**config.mk**
```make
export PLATFORM = ihp-sg13g2
export DESIGN_NAME = interval_timer_ctrl
export DESIGN_NICKNAME = d
export VERILOG_FILES = /design/src/rtl/timer_pkg.sv /design/src/rtl/counter_sync_clr.sv /design/src/rtl/interval_timer_ctrl.sv
export SDC_FILE = /design/constraint.sdc
export NUM_CORES = 1
export LEC_CHECK = 0
export BUFFER_PORTS_ARGS = -buffer_cell sg13g2_buf_1
export CAP_MARGIN = 0
export CORE_ASPECT_RATIO = 1.4
export CORE_UTILIZATION = 61
export DETAILED_ROUTE_END_ITERATION = 8
export PLACE_DENSITY = 0.95
export SYNTH_ARGS = -nofsm -noshare
export SYNTH_HDL_FRONTEND = slang
export SYNTH_SLANG_ARGS = --single-unit
```
**constraint.sdc**
```tcl
create_clock -name clk -period 3.16 [get_ports clk]
set_input_delay 0.632 -clock clk [delete_from_list [all_inputs] [get_ports clk]]
set_output_delay 0.632 -clock clk [all_outputs]
set_load 0.02 [all_outputs]
```
**src/rtl/timer_pkg.sv**
```systemverilog
// Shared state encoding and default widths for the interval timer.
`default_nettype none

package timer_pkg;

  localparam logic [0:0] ST_IDLE = 1'b0;
  localparam logic [0:0] ST_RUN  = 1'b1;

  localparam int DEFAULT_WIDTH    = 16;
  localparam int DEFAULT_PS_WIDTH = 8;

endpackage

`default_nettype wire

```
**src/rtl/counter_sync_clr.sv**
```systemverilog
// Up-counter with synchronous reset and a synchronous clear that outranks enable.
`default_nettype none

module counter_sync_clr #(
  parameter int WIDTH = 8
) (
  input  logic             clk,
  input  logic             reset,
  input  logic             clear,
  input  logic             enable,
  output logic [WIDTH-1:0] count
);

  always_ff @(posedge clk) begin
    if (reset) begin
      count <= '0;
    end else if (clear) begin
      count <= '0;
    end else if (enable) begin
      count <= count + 1'b1;
    end
  end

endmodule

`default_nettype wire

```
**src/rtl/interval_timer_ctrl.sv**
```systemverilog
// Interval timer: prescaler plus main counter, one-shot or periodic single-cycle tick.
`default_nettype none

module interval_timer_ctrl
  import timer_pkg::*;
#(
  parameter int WIDTH    = DEFAULT_WIDTH,
  parameter int PS_WIDTH = DEFAULT_PS_WIDTH
) (
  input  logic                clk,
  input  logic                reset,
  input  logic                start,
  input  logic                stop,
  input  logic                periodic,
  input  logic [WIDTH-1:0]    period,
  input  logic [PS_WIDTH-1:0] prescale,
  output logic                busy,
  output logic                tick,
  output logic [WIDTH-1:0]    count
);

  logic [0:0]          state;
  logic [WIDTH-1:0]    period_q;
  logic [PS_WIDTH-1:0] prescale_q;
  logic                periodic_q;
  logic                tick_q;
  logic [PS_WIDTH-1:0] ps_count;

  logic running;
  logic accept;
  logic step;
  logic terminal;
  logic ps_clear;
  logic main_clear;

  assign running  = (state == ST_RUN);
  assign accept   = start & ~stop;
  assign step     = running & (ps_count == prescale_q);
  assign terminal = step & (count == period_q);

  // Prescaler is held at zero while idle so a fresh start always begins a full step.
  assign ps_clear   = stop | accept | ~running | step;
  assign main_clear = stop | accept | terminal;

  counter_sync_clr #(.WIDTH(PS_WIDTH)) u_prescaler (
    .clk    (clk),
    .reset  (reset),
    .clear  (ps_clear),
    .enable (running),
    .count  (ps_count)
  );

  counter_sync_clr #(.WIDTH(WIDTH)) u_main (
    .clk    (clk),
    .reset  (reset),
    .clear  (main_clear),
    .enable (step),
    .count  (count)
  );

  // Stop and restart both swallow a coincident terminal step.
  always_ff @(posedge clk) begin
    if (reset) begin
      state      <= ST_IDLE;
      period_q   <= '0;
      prescale_q <= '0;
      periodic_q <= 1'b0;
      tick_q     <= 1'b0;
    end else begin
      tick_q <= terminal & ~stop & ~start;
      if (stop) begin
        state <= ST_IDLE;
      end else if (start) begin
        state      <= ST_RUN;
        period_q   <= period;
        prescale_q <= prescale;
        periodic_q <= periodic;
      end else if (terminal && !periodic_q) begin
        state <= ST_IDLE;
      end
    end
  end

  assign busy = running;
  assign tick = tick_q;

endmodule

`default_nettype wire

```
**ihp-sg13g2_excerpts/config.mk**
```make
# Excerpt of ihp-sg13g2/config.mk
# The design's config.mk overrides what is set with ?=.
export DONT_USE_CELLS += \
sg13g2_lgcp_1 \
sg13g2_sighold \
sg13g2_slgcp_1 \
sg13g2_dfrbp_2
export CORE_MARGIN ?= 17.5
export PLACE_DENSITY ?= 0.65
export MIN_ROUTING_LAYER    ?= Metal2
export MAX_ROUTING_LAYER    ?= Metal5
```
**ihp-sg13g2_excerpts/tech.lef**
```lef
# Excerpt of ihp-sg13g2/lef/sg13g2_tech.lef
LAYER Metal1
  TYPE ROUTING ;
  DIRECTION HORIZONTAL ;
  PITCH 0.42 ;
  WIDTH 0.16 ;
END Metal1
LAYER Metal2
  TYPE ROUTING ;
  DIRECTION VERTICAL ;
  PITCH 0.48 ;
  WIDTH 0.20 ;
END Metal2
LAYER Metal3
  TYPE ROUTING ;
  DIRECTION HORIZONTAL ;
  PITCH 0.42 ;
  WIDTH 0.20 ;
END Metal3
LAYER Metal4
  TYPE ROUTING ;
  DIRECTION VERTICAL ;
  PITCH 0.48 ;
  WIDTH 0.20 ;
END Metal4
LAYER Metal5
  TYPE ROUTING ;
  DIRECTION HORIZONTAL ;
  PITCH 0.42 ;
  WIDTH 0.20 ;
END Metal5
# Excerpt of ihp-sg13g2/lef/sg13g2_stdcell.lef
SITE CoreSite
  CLASS CORE ;
  SIZE 0.48 BY 3.78 ;
END CoreSite
```
**ihp-sg13g2_excerpts/setRC.tcl**
```tcl
# Excerpt of ihp-sg13g2/setRC.tcl
# Resistance in kohm and capacitance in pF, per um of wire. Final timing uses extracted values instead.
set_layer_rc -layer Metal2 -resistance 2.53519E-03 -capacitance 1.69121E-04
set_layer_rc -layer Metal3 -resistance 1.54329E-03 -capacitance 1.82832E-04
set_layer_rc -layer Metal4 -resistance 6.31424E-04 -capacitance 1.66454E-04
set_layer_rc -layer Metal5 -resistance 6.84051E-04 -capacitance 8.57431E-05
set_wire_rc -signal -resistance 2.07259E-03 -capacitance 1.73072E-04
set_wire_rc -clock -resistance 2.48603E-03 -capacitance 1.44812E-04
```
**ihp-sg13g2_excerpts/cells.lib**
```liberty
/* Excerpt of the cell library that the flow read, with its values unchanged. It holds, for a
   selection of cell families, the type with the most instances after synthesis of the first run. It
   also covers part of the worst setup path after layout of the first run. Some of that path's arcs
   have their delay table, with only the index points near the path's slews and loads. Everything
   else is left out. */
/* ihp-sg13g2/lib/sg13g2_stdcell_typ_1p20V_25C.lib */
library (sg13g2_stdcell_typ_1p20V_25C) {
  delay_model : table_lookup;
  capacitive_load_unit (1,pf);
  leakage_power_unit : "1pW";
  time_unit : "1ns";
  voltage_unit : "1V";
  input_threshold_pct_fall : 50;
  input_threshold_pct_rise : 50;
  nom_temperature : 25;
  nom_voltage : 1.2;
  output_threshold_pct_fall : 50;
  output_threshold_pct_rise : 50;
  slew_lower_threshold_pct_fall : 20;
  slew_lower_threshold_pct_rise : 20;
  slew_upper_threshold_pct_fall : 80;
  slew_upper_threshold_pct_rise : 80;
  operating_conditions (sg13g2_stdcell_typ_1p20V_25C) {
    process : 1;
    temperature : 25;
    voltage : 1.2;
  }
  lu_table_template (TIMING_DELAY_7x7ds1) {
    variable_1 : input_net_transition;
    variable_2 : total_output_net_capacitance;
  }
  cell (sg13g2_a21oi_1) {
    area : 9.072;
    cell_leakage_power : 114.477;
    pin (Y) {
      direction : "output";
      function : "!((A1*A2)+B1)";
    }
    pin (A1) {
      direction : "input";
      capacitance : 0.00301392;
    }
    pin (A2) {
      direction : "input";
      capacitance : 0.00304949;
    }
    pin (B1) {
      direction : "input";
      capacitance : 0.00287829;
    }
  }
  cell (sg13g2_buf_1) {
    area : 7.2576;
    pin (X) {
      direction : "output";
      function : "A";
      timing () {
        related_pin : "A";
        timing_sense : positive_unate;
        timing_type : combinational;
        cell_rise (TIMING_DELAY_7x7ds1) {
          index_1 ("0.174, 0.3294");
          index_2 ("0.039, 0.0648");
          values ( \
            "0.214343, 0.286279", \
            "0.246186, 0.317797" \
          );
        }
      }
    }
    pin (A) {
      direction : "input";
      capacitance : 0.00226339;
    }
  }
  cell (sg13g2_dfrbpq_1) {
    area : 48.9888;
    cell_leakage_power : 510.516;
    pin (Q) {
      direction : "output";
      function : "IQ";
      timing () {
        related_pin : "CLK";
        timing_sense : non_unate;
        timing_type : rising_edge;
        cell_rise (TIMING_DELAY_7x7ds1) {
          index_1 ("0.0186, 0.0966");
          index_2 ("0.0234, 0.039");
          values ( \
            "0.221556, 0.264872", \
            "0.259702, 0.303134" \
          );
        }
      }
    }
    pin (CLK) {
      direction : "input";
      capacitance : 0.00276968;
    }
    pin (D) {
      direction : "input";
      capacitance : 0.00141962;
    }
    pin (RESET_B) {
      direction : "input";
      capacitance : 0.00508666;
    }
    ff (IQ,IQN) {
      clear : "RESET_B'";
      clocked_on : "CLK";
      next_state : "D";
    }
  }
  cell (sg13g2_nand2_1) {
    area : 7.2576;
    cell_leakage_power : 81.2456;
    pin (Y) {
      direction : "output";
      function : "!(A*B)";
    }
    pin (A) {
      direction : "input";
      capacitance : 0.00288593;
    }
    pin (B) {
      direction : "input";
      capacitance : 0.00297812;
    }
  }
  cell (sg13g2_nor4_1) {
    area : 10.8864;
    pin (Y) {
      direction : "output";
      function : "!(A+B+C+D)";
      timing () {
        related_pin : "C";
        timing_sense : negative_unate;
        timing_type : combinational;
        cell_rise (TIMING_DELAY_7x7ds1) {
          index_1 ("0.0966, 0.174");
          index_2 ("0.001, 0.0234");
          values ( \
            "0.121566, 0.390387", \
            "0.138547, 0.414868" \
          );
        }
      }
    }
    pin (A) {
      direction : "input";
      capacitance : 0.00298675;
    }
    pin (B) {
      direction : "input";
      capacitance : 0.003003;
    }
    pin (C) {
      direction : "input";
      capacitance : 0.00297233;
    }
    pin (D) {
      direction : "input";
      capacitance : 0.00283259;
    }
  }
  cell (sg13g2_o21ai_1) {
    area : 9.072;
    pin (Y) {
      direction : "output";
      function : "!((A1+A2)*B1)";
      timing () {
        related_pin : "A2";
        timing_sense : negative_unate;
        timing_type : combinational;
        cell_rise (TIMING_DELAY_7x7ds1) {
          index_1 ("0.174, 0.3294");
          index_2 ("0.001, 0.0234, 0.039");
          values ( \
            "0.108542, 0.286795, 0.394957", \
            "0.138326, 0.351492, 0.466028" \
          );
        }
      }
    }
    pin (A1) {
      direction : "input";
      capacitance : 0.00337155;
    }
    pin (A2) {
      direction : "input";
      capacitance : 0.0033406;
    }
    pin (B1) {
      direction : "input";
      capacitance : 0.00320963;
    }
  }
  cell (sg13g2_xor2_1) {
    area : 14.5152;
    cell_leakage_power : 184.817;
    pin (X) {
      direction : "output";
      function : "(A^B)";
      timing () {
        related_pin : "B";
        timing_sense : non_unate;
        timing_type : combinational;
        cell_fall (TIMING_DELAY_7x7ds1) {
          index_1 ("0.0186, 0.0966, 0.174");
          index_2 ("0.001, 0.0234");
          values ( \
            "0.0390439, 0.134151", \
            "0.0684126, 0.17613", \
            "0.0867431, 0.213214" \
          );
        }
      }
    }
    pin (A) {
      direction : "input";
      capacitance : 0.00574527;
    }
    pin (B) {
      direction : "input";
      capacitance : 0.00513561;
    }
  }
}
```
The excerpt's cells in the synthesized netlist of the first run.
Instances and area: nand2_1 (count 58, total area 420.9 um^2); dfrbpq_1 (count 51, total area 2498.4 um^2); a21oi_1 (count 31, total area 281.2 um^2); xor2_1 (count 20, total area 290.3 um^2); o21ai_1 (count 14, total area 127.0 um^2); buf_1 (count 11, total area 79.8 um^2); nor4_1 (count 7, total area 76.2 um^2); other types (18) (count 84, total area 997.9 um^2); all cells (count 276, total area 4771.9 um^2).

Worst setup path after layout of the first run, arc by arc. Extracted parasitics: loads include the wires, and delays are computed at the effective capacitance, not at the whole load.

Kind: reg2reg. Clock arrival at the launching flip-flop: 0.2256 ns.

Arc by arc: dfrbpq_1 (arc CLK->Q, edge in and out rise->rise, wire delay to the input 0.0000 ns, input transition 0.0464 ns, output load 0.0343 pF, cell delay 0.2649 ns, output arrival 0.4905 ns); xor2_1 (arc B->X, edge in and out rise->fall, wire delay to the input 0.0008 ns, input transition 0.1443 ns, output load 0.0115 pF, cell delay 0.1354 ns, output arrival 0.6267 ns); nor4_1 (arc C->Y, edge in and out fall->rise, wire delay to the input 0.0003 ns, input transition 0.1012 ns, output load 0.0078 pF, cell delay 0.2048 ns, output arrival 0.8318 ns); nand4_1 (arc A->Y, edge in and out rise->fall, wire delay to the input 0.0001 ns, input transition 0.1892 ns, output load 0.0181 pF, cell delay 0.2600 ns, output arrival 1.0920 ns); o21ai_1 (arc A2->Y, edge in and out fall->rise, wire delay to the input 0.0001 ns, input transition 0.2417 ns, output load 0.0222 pF, cell delay 0.3048 ns, output arrival 1.3969 ns); buf_1 (arc A->X, edge in and out rise->rise, wire delay to the input 0.0003 ns, input transition 0.2723 ns, output load 0.0529 pF, cell delay 0.2724 ns, output arrival 1.6696 ns); a21oi_1 (arc B1->Y, edge in and out rise->fall, wire delay to the input 0.0002 ns, input transition 0.2204 ns, output load 0.0039 pF, cell delay 0.0743 ns, output arrival 1.7441 ns).

Arrival: 1.7441 ns. Data required time: 3.2581 ns. Setup slack: 1.5140 ns.

==> results of run 1 <==
## cell usage after synthesis, types with 8 or more instances
cell	count	area share [%]
nand2_1	58	8.8
o21ai_1	14	2.7
or3_1	13	3.5
xor2_1	20	6.1
nand3_1	8	1.5
buf_1	11	1.7
dfrbpq_1	51	52
nor2_1	11	1.7
a21oi_1	31	5.9
xnor2_1	14	4.3
## final cells by class
type,instances,area [µm²],share of cell area [%]
Clock buffer,9,130.6,2.359
Clock inverter,5,27.22,0.4915
Inverter,3,16.33,0.2949
Multi-Input combinational cell,204,2052,37.06
Sequential cell,51,2498,45.12
Tie cell,51,370.1,6.684
Timing Repair Buffer,61,442.7,7.995
## worst paths after layout
check                      to  slack [ns]
max          u_main.count[15]        1.51
min                periodic_q        0.31
max reg2reg  u_main.count[15]        1.51
min reg2reg        periodic_q        0.31
## sequential cells by signal, summed over array words and instances (netlist names)
register	flops
busy	1
prescale_q	8
u_main.count	16
periodic_q	1
period_q	16
tick	1
u_prescaler.count	8
## critical path, stage by stage (launching register included)
cell and delay, ns:
dfrbpq_1 0.26, xor2_1 0.14, nor4_1 0.20, nand4_1 0.26, o21ai_1 0.30, buf_1 0.27, a21oi_1 0.07
## per-stage QoR
step,utilization (%),cell area [µm²],std cells,setup WS (ns),hold WS (ns)
2_1_floorplan,-,5135,326,1.852,0.2783
3_3_place_gp,70.85,5380,370,1.620,0.2971
3_5_place_dp,70.85,5380,370,1.524,0.2933
4_1_cts,72.93,5538,384,1.515,0.3066
5_1_grt,72.93,5538,384,1.355,0.3253
6_report,72.93,5538,384,1.514,0.3074
## power by group through the flow
stage | clock network [mW] | registers, mW | logic [mW]
after global placement | 0 | 0.906 | 0.0550
after floorplan | 0 | 0.905 | 0.0420
after global routing | 0.276 | 0.894 | 0.0680
final | 0.243 | 0.895 | 0.0597
after detailed placement | 0 | 0.907 | 0.0581
after CTS | 0.253 | 0.895 | 0.0583
## metal layers
metal   track usage, %  share of wire (%)  vias up
Metal5               0               0.34        -
Metal4           1.170                8.3        4
Metal3           9.004                 35       95
Metal2           23.24                 56      945
Metal1               -                  -     1135
## kinds of logic after synthesis
group,count (synthesis)
AO/OA/AOI/OAI,52
XOR/XNOR,34
buffers and inverters,20
flip-flops,51
other,1
AND/OR/NAND/NOR,118
## layout by cell type, fill, tap and decap left out, drive strengths merged
| cell | Yosys | layout |
|---|---|---|
| buf | 17 | 70 |
| nand2 | 58 | 58 |
| dfrbpq | 51 | 51 |
| tiehi | 1 | 51 |
| a21oi | 38 | 38 |
| xor2 | 20 | 20 |
| xnor2 | 14 | 14 |
| o21ai | 14 | 14 |
| nor2 | 14 | 14 |
| or3 | 13 | 13 |
| nand3 | 8 | 8 |
| inv | 3 | 8 |
| nand4 | 7 | 7 |
| nor4 | 7 | 7 |
| and4 | 3 | 3 |
| nor3 | 2 | 2 |
| and2 | 2 | 2 |
| nor2b | 1 | 1 |
| nand2b | 1 | 1 |
| or4 | 1 | 1 |
| nand3b | 1 | 1 |
==> out/metrics.csv, run 1 <==
metric,value,unit
Metal2 WL,4.609,mm
layout cell share with drive strength beyond 1,4.948,%
Clock Root Buffer,buf_4,
maximum vdd drop,3959,µV
register bit total from synthesis,51,
crit path kind,reg -> reg,
area grow syn2layout,16.05,%
XOR/XNOR share of the synthesized area,10.34,%
Worst Clk Skew,0.006954,ns
post-CTS setup buffer count,0,
Ys Warns,1,
post-synthesis sequential area ratio,52.36,%
main combinational cell family by area after synthesis,simple AND/OR/NAND/NOR gates,
wire length of the first global-routing pass,13.08,mm
Worst Hold Launch,periodic_q,
Die Width,109.8,µm
worst path required time,3.26,ns
# nets final,410,
PortBufs,46,
clock transition at the registers of the reported paths,0.05,ns
Slew HR,86.61,%
vias in the first global route,2093,
largest net degree at the start of global routing,9,
post-synthesis cell type count,25,
Taps Inserted,0,
die area,0.01533,mm²
Vias,2179,
max-fanout violation count,0,
Critical Path Fanout Max,8,
fin. max-slew vios,0,
Antenna Nets Post-Route,0,
residual DRC count,0,
Psw,0.1793,mW
drt first pass iters,4,
RSZ-0062 raised after global routing,false,
Hold Path Stages,2,
hold-fix buffers at CTS,0,
pwr dens,216.3,mW/mm²
worst hold-check path type,reg -> reg,
Final Cycle Share,52.09,%
GRT Overall Usage,7.806,%
MaxCap Viol Count,0,
initial antenna violation count,0,
# setup viols final,0,
H-tree Lvls,3,
ANT cells,0,
Wirelength per Cell,21.30,µm
GRT overflow,0,
Setup TNS,0,ns
Total Power Consumption,1.198,mW
synthesized area,0.004772,mm²
Skew-Pair Late Insertion Delay,0.23,ns
1st-iter DRT viols,116,
Leakage,153.9,nW
via/cell ratio,5.674,
Final HPWL DP,6.723,mm
CP startpoint kind,flip-flop,
CTS Buf Count,9,
DR WL Metal3,2.859,mm
CP startpoint,u_main.count[1],
worst path arrival time,1.74,ns
Initial Util,62.84,%
CTS tree,built,
Flop pwr share,74.7,%
# rows,27,
Fillers,337,
compound-cell area share of the yosys netlist,10.68,%
final hold violation count,0,
critical path endpoint category,flip-flop,
worst-margin pin slew,0.3356,ns
post-cts sizing count,0,
core footprint,0.007593,mm²
logic gate share of total power,5.0,%
Worst R2R Path Depth,6,
post-synthesis mux area share,0,%
die height,139.7,µm
Switching Fraction,14.97,%
Max Fclk,607.5,MHz
share of power burned in the clock network,20.3,%
status,finished clean,
post-synthesis simple-gate area fraction,21.98,%
routed wl Metal4,682,µm
Critical R2R Launch,u_main.count[1],
Post-Synthesis Cells,276,
P_int,1.019,mW
# IOs,47,
DRT Wirelength,8.181,mm
mean post-synth cell area,17.29,µm²
Clock Path Buffers,2,
fin crit period,1.646,ns
RD Place Congestion,0.5165,
clock sink count,51,
ys flop type,dfrbpq_1,
Note: power is estimated with default switching activity, not from simulation.
==> run 2, diff against run 1 <==
- CORE_UTILIZATION: 61 -> 56
- PLACE_DENSITY: 0.95 -> 0.9
- clock period: 3.16 -> 1.6 ns (I/O delays scaled with it)
==> run 2 against run 1 <==
Maximum frequency increased by 19%. Non-clock buffer count grew 4. Critical endpoint is now u_main.count[12]. Clock-buffer cell count unchanged. Register-to-register slack worse by 1.3 ns. Core utilization down 4.8 points. Highest routed layer is now Metal4. Power grew 98%.
==> out/metrics.csv, run 2 (synthesis gave the netlist of run 1 again) <==
metric,value,unit,change
status,finished clean,,
Worst R2R Path Depth,6,,unchanged
PortBufs,46,,unchanged
clock transition at the registers of the reported paths,0.05,ns,about the same
final hold violation count,0,,unchanged
GRT Overall Usage,7.073,%,-0.73 points
critical path's top delay family,simple AND/OR/NAND/NOR gates,,
hold-fix buffers at CTS,0,,unchanged
placed insts,374,,+1.1%
Worst Hold Launch,period[13],,
core footprint,0.008179,mm²,+7.7%
Initial Util,58.34,%,-4.5 points
Switching Fraction,15.07,%,+0.10 points
Regs by FF count,"period_q: 16 flops, u_main.count: 16 flops",,
1st-iter DRT viols,146,,+26%
wire length of the first global-routing pass,12.70,mm,-2.9%
Die Width,113.0,µm,+3.0%
Taps Inserted,0,,unchanged
worst hold-check path type,in -> reg,,
pwr dens,425.6,mW/mm²,+97%
R2R setup slack,0.21,ns,-1.30 ns
maximum vdd drop,7503,µV,+89%
worst-margin pin slew,0.3334,ns,-0.002268 ns
die height,144.2,µm,+3.3%
Flop pwr share,74.5,%,-0.2 points
register area,0.002498,mm²,unchanged
initial antenna violation count,0,,unchanged
Critical R2R Launch,u_prescaler.count[3],,
worst path required time,1.72,ns,-1.54 ns
H-tree Lvls,3,,unchanged
post-CTS setup buffer count,0,,unchanged
fin. max-slew vios,0,,unchanged
GRT overflow,0,,unchanged
max-fanout violation count,0,,unchanged
Multi-input gate area,0.002052,mm²,unchanged
critical path endpoint category,flip-flop,,
Vias,2097,,-3.8%
reg2reg end,u_main.count[12],,
"commonest non-fill, non-tap cells in the layout","buf_1 (62), nand2_1 (58), dfrbpq_1 (51), tiehi (51), a21oi_1 (31)",,
RSZ-0062 raised after global routing,false,,
Wirelength per Cell,20.36,µm,-4.5%
Final Cycle Share,86.71,%,+35 points
Worst path slowest cell,or4_1,,
Hold EP,period_q[13],,
area grow syn2layout,16.77,%,
CTS tree,built,,
DRT Wirelength,7.898,mm,-3.5%
Slew HR,86.70,%,+0.090 points
CP startpoint kind,flip-flop,,
Clock Path Buffers,2,,unchanged
vias in the first global route,2063,,-1.4%
Max Fclk,720.8,MHz,+19%
Antenna Nets Post-Route,0,,unchanged
Critical Path Fanout Max,8,,unchanged
critical path's largest stage delay,0.29,ns,about the same
die area,0.01630,mm²,+6.3%
Fillers,412,,+22%
P_int,2.014,mW,+98%
CP bufs+invs,1,,unchanged
CTS Buf Count,9,,unchanged
Psw,0.3573,mW,+99%
drt first pass iters,4,,unchanged
Hold Path Stages,3,,+1
share of power burned in the clock network,20.4,%,about the same
clock sink count,51,,unchanged
Setup TNS,0,ns,unchanged
ANT cells,0,,unchanged
residual DRC count,0,,unchanged
Final HPWL DP,6.427,mm,-4.4%
Final Non-Filler Cells,388,,+1.0%
"commonest non-fill, non-tap cell in the layout",buf_1,,
# IOs,47,,unchanged
# setup viols final,0,,unchanged
Clock Root Buffer,buf_4,,
fin crit period,1.387,ns,-0.2587 ns
via/cell ratio,5.405,,-4.8%
RD Place Congestion,0.5192,,+0.52%
crit path kind,reg -> reg,,
# nets final,414,,+0.98%
layout cell share with drive strength beyond 1,5.670,%,+0.72 points
Leakage,182.6,nW,+19%
post-cts sizing count,0,,unchanged
Skew-Pair Late Insertion Delay,0.23,ns,about the same
logic gate share of total power,5.1,%,about the same
# rows,28,,+3.7%
largest net degree at the start of global routing,9,,unchanged
MaxCap Viol Count,0,,unchanged
worst path arrival time,1.50,ns,-0.24 ns
Worst Clk Skew,0.005590,ns,-0.001363 ns
worst path cell trace,xnor2_1 -> nand4_1 -> or4_1 -> buf_1 -> or3_1 -> a21oi_2,,
[run 2: cell types whose count changed in the layout (fill, tap and decap cells not counted), sizes merged]
cell	delta
buf	+4
[run 2: worst max-delay path by stage]
| stage | startpoint | to | cells past startpoint |
|---|---|---|---|
| after floorplan | u_main.count[2] | u_main.count[14] | 7 |
| final | u_prescaler.count[3] | u_main.count[12] | 6 |
| after global routing | u_prescaler.count[3] | u_main.count[12] | 6 |
| after detailed placement | u_prescaler.count[3] | u_main.count[12] | 6 |
| after CTS | u_prescaler.count[3] | u_main.count[12] | 6 |
| after global placement | u_main.count[1] | u_main.count[12] | 6 |
[run 2: worst register-to-register path: cells and delay by family, from the launching register on]
family,cells,stage delay [ns]
buffers and inverters,1,0.16
XOR/XNOR,1,0.11
AND/OR/NAND/NOR,3,0.69
AO/OA/AOI/OAI,1,0.07
flip-flops,1,0.24
[run 2: metal layers]
metal / global-route usage (%) / wire length [µm] / up-vias
Metal5: 0 / 0 / -
Metal4: 0.8701 / 370 / 0
Metal3: 9.036 / 2875 / 45
Metal2: 19.51 / 4652 / 909
Metal1: - / - / 1143
[run 2: power by group through the flow]
stage | clock [mW] | sequential (mW) | combinational, mW
CTS | 0.501 | 1.77 | 0.117
global placement | 0 | 1.79 | 0.113
detailed placement | 0 | 1.79 | 0.116
floorplan | 0 | 1.79 | 0.0829
finish | 0.484 | 1.77 | 0.120
global route | 0.550 | 1.77 | 0.136
[run 2: area by class of cell]
class                   instances  share of cell area [%]
multi-input cells             204                   36.83
clock buffers                   9                   2.345
tie cells                      51                   6.643
clock inverters                 5                  0.4884
flip-flops and latches         51                   44.84
inverters                       3                  0.2931
repair buffers                 65                   8.564
[run 2: through the flow]
step	power [mW]	hold slack (ns)	instance area (µm²)	setup WS (ns)	util (%)
2_1_floorplan	1.870	0.2783	5135	0.3207	-
3_3_place_gp	1.903	0.2971	5414	0.2971	66.19
3_5_place_dp	1.907	0.3028	5414	0.2412	66.19
4_1_cts	2.384	0.2393	5572	0.2285	68.12
5_1_grt	2.451	0.2239	5572	0.1462	68.12
6_report	2.371	0.2497	5572	0.2127	68.12
==> run 3, diff against run 2 <==
- CORE_MARGIN: unset -> 20
- SLEW_MARGIN: unset -> 20
==> run 3 against run 2 <==
Clock power is 1% higher. Cell count is 0.26% lower. Power is 0.31% higher. Clock-buffer cell count stayed put. Global-route usage is 0.34 points lower. Non-clock buffer count is 1 lower. Register-to-register slack worse by 0.06 ns. Critical path type unchanged.
==> out/metrics.csv, run 3 (synthesis gave the netlist of run 1 again) <==
metric,value,unit,change
max-fanout violation count,0,,unchanged
fin. max-slew vios,0,,unchanged
worst path cell trace,xnor2_1 -> nand4_1 -> or3_1 -> o21ai_1 -> buf_1 -> a21oi_1,,
worst-margin pin slew,0.3245,ns,-0.008917 ns
# nets final,413,,-0.24%
post-CTS setup buffer count,0,,unchanged
Setup TNS,0,ns,unchanged
final hold violation count,0,,unchanged
"commonest non-fill, non-tap cells in the layout","buf_1 (64), nand2_1 (58), dfrbpq_1 (51), tiehi (51), a21oi_1 (31)",,
worst path arrival time,1.56,ns,+0.06 ns
GRT overflow,0,,unchanged
clock sink count,51,,unchanged
critical path endpoint category,flip-flop,,
RD Place Congestion,0.5157,,-0.67%
CTS Buf Count,9,,unchanged
drt first pass iters,4,,unchanged
RSZ-0062 raised after global routing,false,,
# setup viols final,0,,unchanged
Worst path slowest cell,or3_1,,
die area,0.01761,mm²,+8.0%
residual DRC count,0,,unchanged
core footprint,0.008230,mm²,+0.62%
# rows,28,,unchanged
die height,149.2,µm,+3.5%
post-cts sizing count,0,,unchanged
via/cell ratio,5.421,,+0.31%
largest net degree at the start of global routing,9,,unchanged
Leakage,187.4,nW,+2.7%
Die Width,118.0,µm,+4.4%
PortBufs,46,,unchanged
Vias,2098,,+0.048%
ANT cells,0,,unchanged
CTS tree,built,,
MaxCap Viol Count,0,,unchanged
wire length of the first global-routing pass,13.08,mm,+3.0%
Critical Path Fanout Max,8,,unchanged
critical path's largest stage delay,0.28,ns,about the same
Metal2 WL,4.992,mm,+7.3%
# IOs,47,,unchanged
routed wl Metal4,379,µm,+2.4%
Wirelength per Cell,21.49,µm,+5.6%
Taps Inserted,0,,unchanged
CP startpoint kind,flip-flop,,
maximum vdd drop,3338,µV,-56%
GRT Overall Usage,6.731,%,-0.34 points
"commonest non-fill, non-tap cell in the layout",buf_1,,
initial antenna violation count,0,,unchanged
vias in the first global route,2048,,-0.73%
crit path kind,reg -> reg,,
H-tree Lvls,3,,unchanged
Max Fclk,689.8,MHz,-4.3%
Clock Path Buffers,2,,unchanged
layout cell share with drive strength beyond 1,4.910,%,-0.76 points
worst hold-check path type,in -> reg,,
Final HPWL DP,6.889,mm,+7.2%
Total Power Consumption,2.379,mW,+0.31%
hold-fix buffers at CTS,0,,unchanged
status,finished clean,,
Final Cycle Share,90.61,%,+3.9 points
Antenna Nets Post-Route,0,,unchanged
Slew HR,87.06,%,+0.36 points
Regs by FF count,"period_q: 16 flops, u_main.count: 16 flops",,
pwr dens,427.9,mW/mm²,+0.54%
Skew-Pair Late Insertion Delay,0.23,ns,about the same
fin crit period,1.450,ns,+0.06241 ns
clock transition at the registers of the reported paths,0.05,ns,about the same
Initial Util,57.98,%,-0.36 points
Fillers,410,,-0.49%
worst path required time,1.71,ns,about the same
1st-iter DRT viols,107,,-27%
DR WL Metal3,2.945,mm,+2.4%
area grow syn2layout,16.50,%,
DRT Wirelength,8.318,mm,+5.3%
Worst Clk Skew,0.003235,ns,-0.002355 ns
Clock Root Buffer,buf_4,,
-- run 3: worst max-delay path, delay by kind of cell (launching register included) --
family | cells | cell delay (ns)
AND/OR/NAND/NOR | 2 | 0.51
flip-flops | 1 | 0.24
buffers and inverters | 1 | 0.24
AO/OA/AOI/OAI | 2 | 0.22
XOR/XNOR | 1 | 0.12
-- run 3: where the power goes --
| part | switching [mW] | internal (mW) |
|---|---|---|
| clock network | 0.273 | 0.217 |
| logic | 0.0783 | 0.0443 |
| registers | 0.0134 | 1.75 |
| total | 0.365 | 2.01 |
-- run 3: metal layers --
| metal | GRT usage, % | share of wire (%) |
|---|---|---|
| Metal2 | 20.38 | 60 |
| Metal3 | 8.143 | 35 |
| Metal4 | 0.1933 | 4.6 |
| Metal5 | 0 | 0 |
-- run 3: stage by stage --
step / utilization, % / setup slack (ns) / instances / hold WS (ns) / instance area (µm²)
floorplan: - / 0.3207 / 326 / 0.2783 / 5135
global placement: 65.45 / 0.2077 / 371 / 0.2966 / 5387
detailed placement: 65.45 / 0.1208 / 371 / 0.3027 / 5387
CTS: 67.37 / 0.09743 / 385 / 0.2363 / 5545
global route: 67.55 / 0.06588 / 387 / 0.2292 / 5559
finish: 67.55 / 0.1503 / 387 / 0.2475 / 5559
-- run 3: area by class of cell --
class                           count  area [µm²]  share of cell area [%]
Inverter                            3       16.33                  0.2937
Sequential cell                    51        2498                   44.94
Clock inverter                      5       27.22                  0.4896
Timing Repair Buffer               64       464.5                   8.355
Multi-Input combinational cell    204        2052                   36.91
Tie cell                           51       370.1                   6.658
Clock buffer                        9       130.6                   2.350
-- run 3: worst paths after layout --
kind                                      startpoint               end  slack [ns]  cells past startpoint
worst min-delay path                      period[10]      period_q[10]        0.25                      3
worst max-delay path            u_prescaler.count[3]  u_main.count[15]        0.15                      6
worst min register to register           period_q[8]       period_q[8]        0.31                      2
worst max register to register  u_prescaler.count[3]  u_main.count[15]        0.15                      6
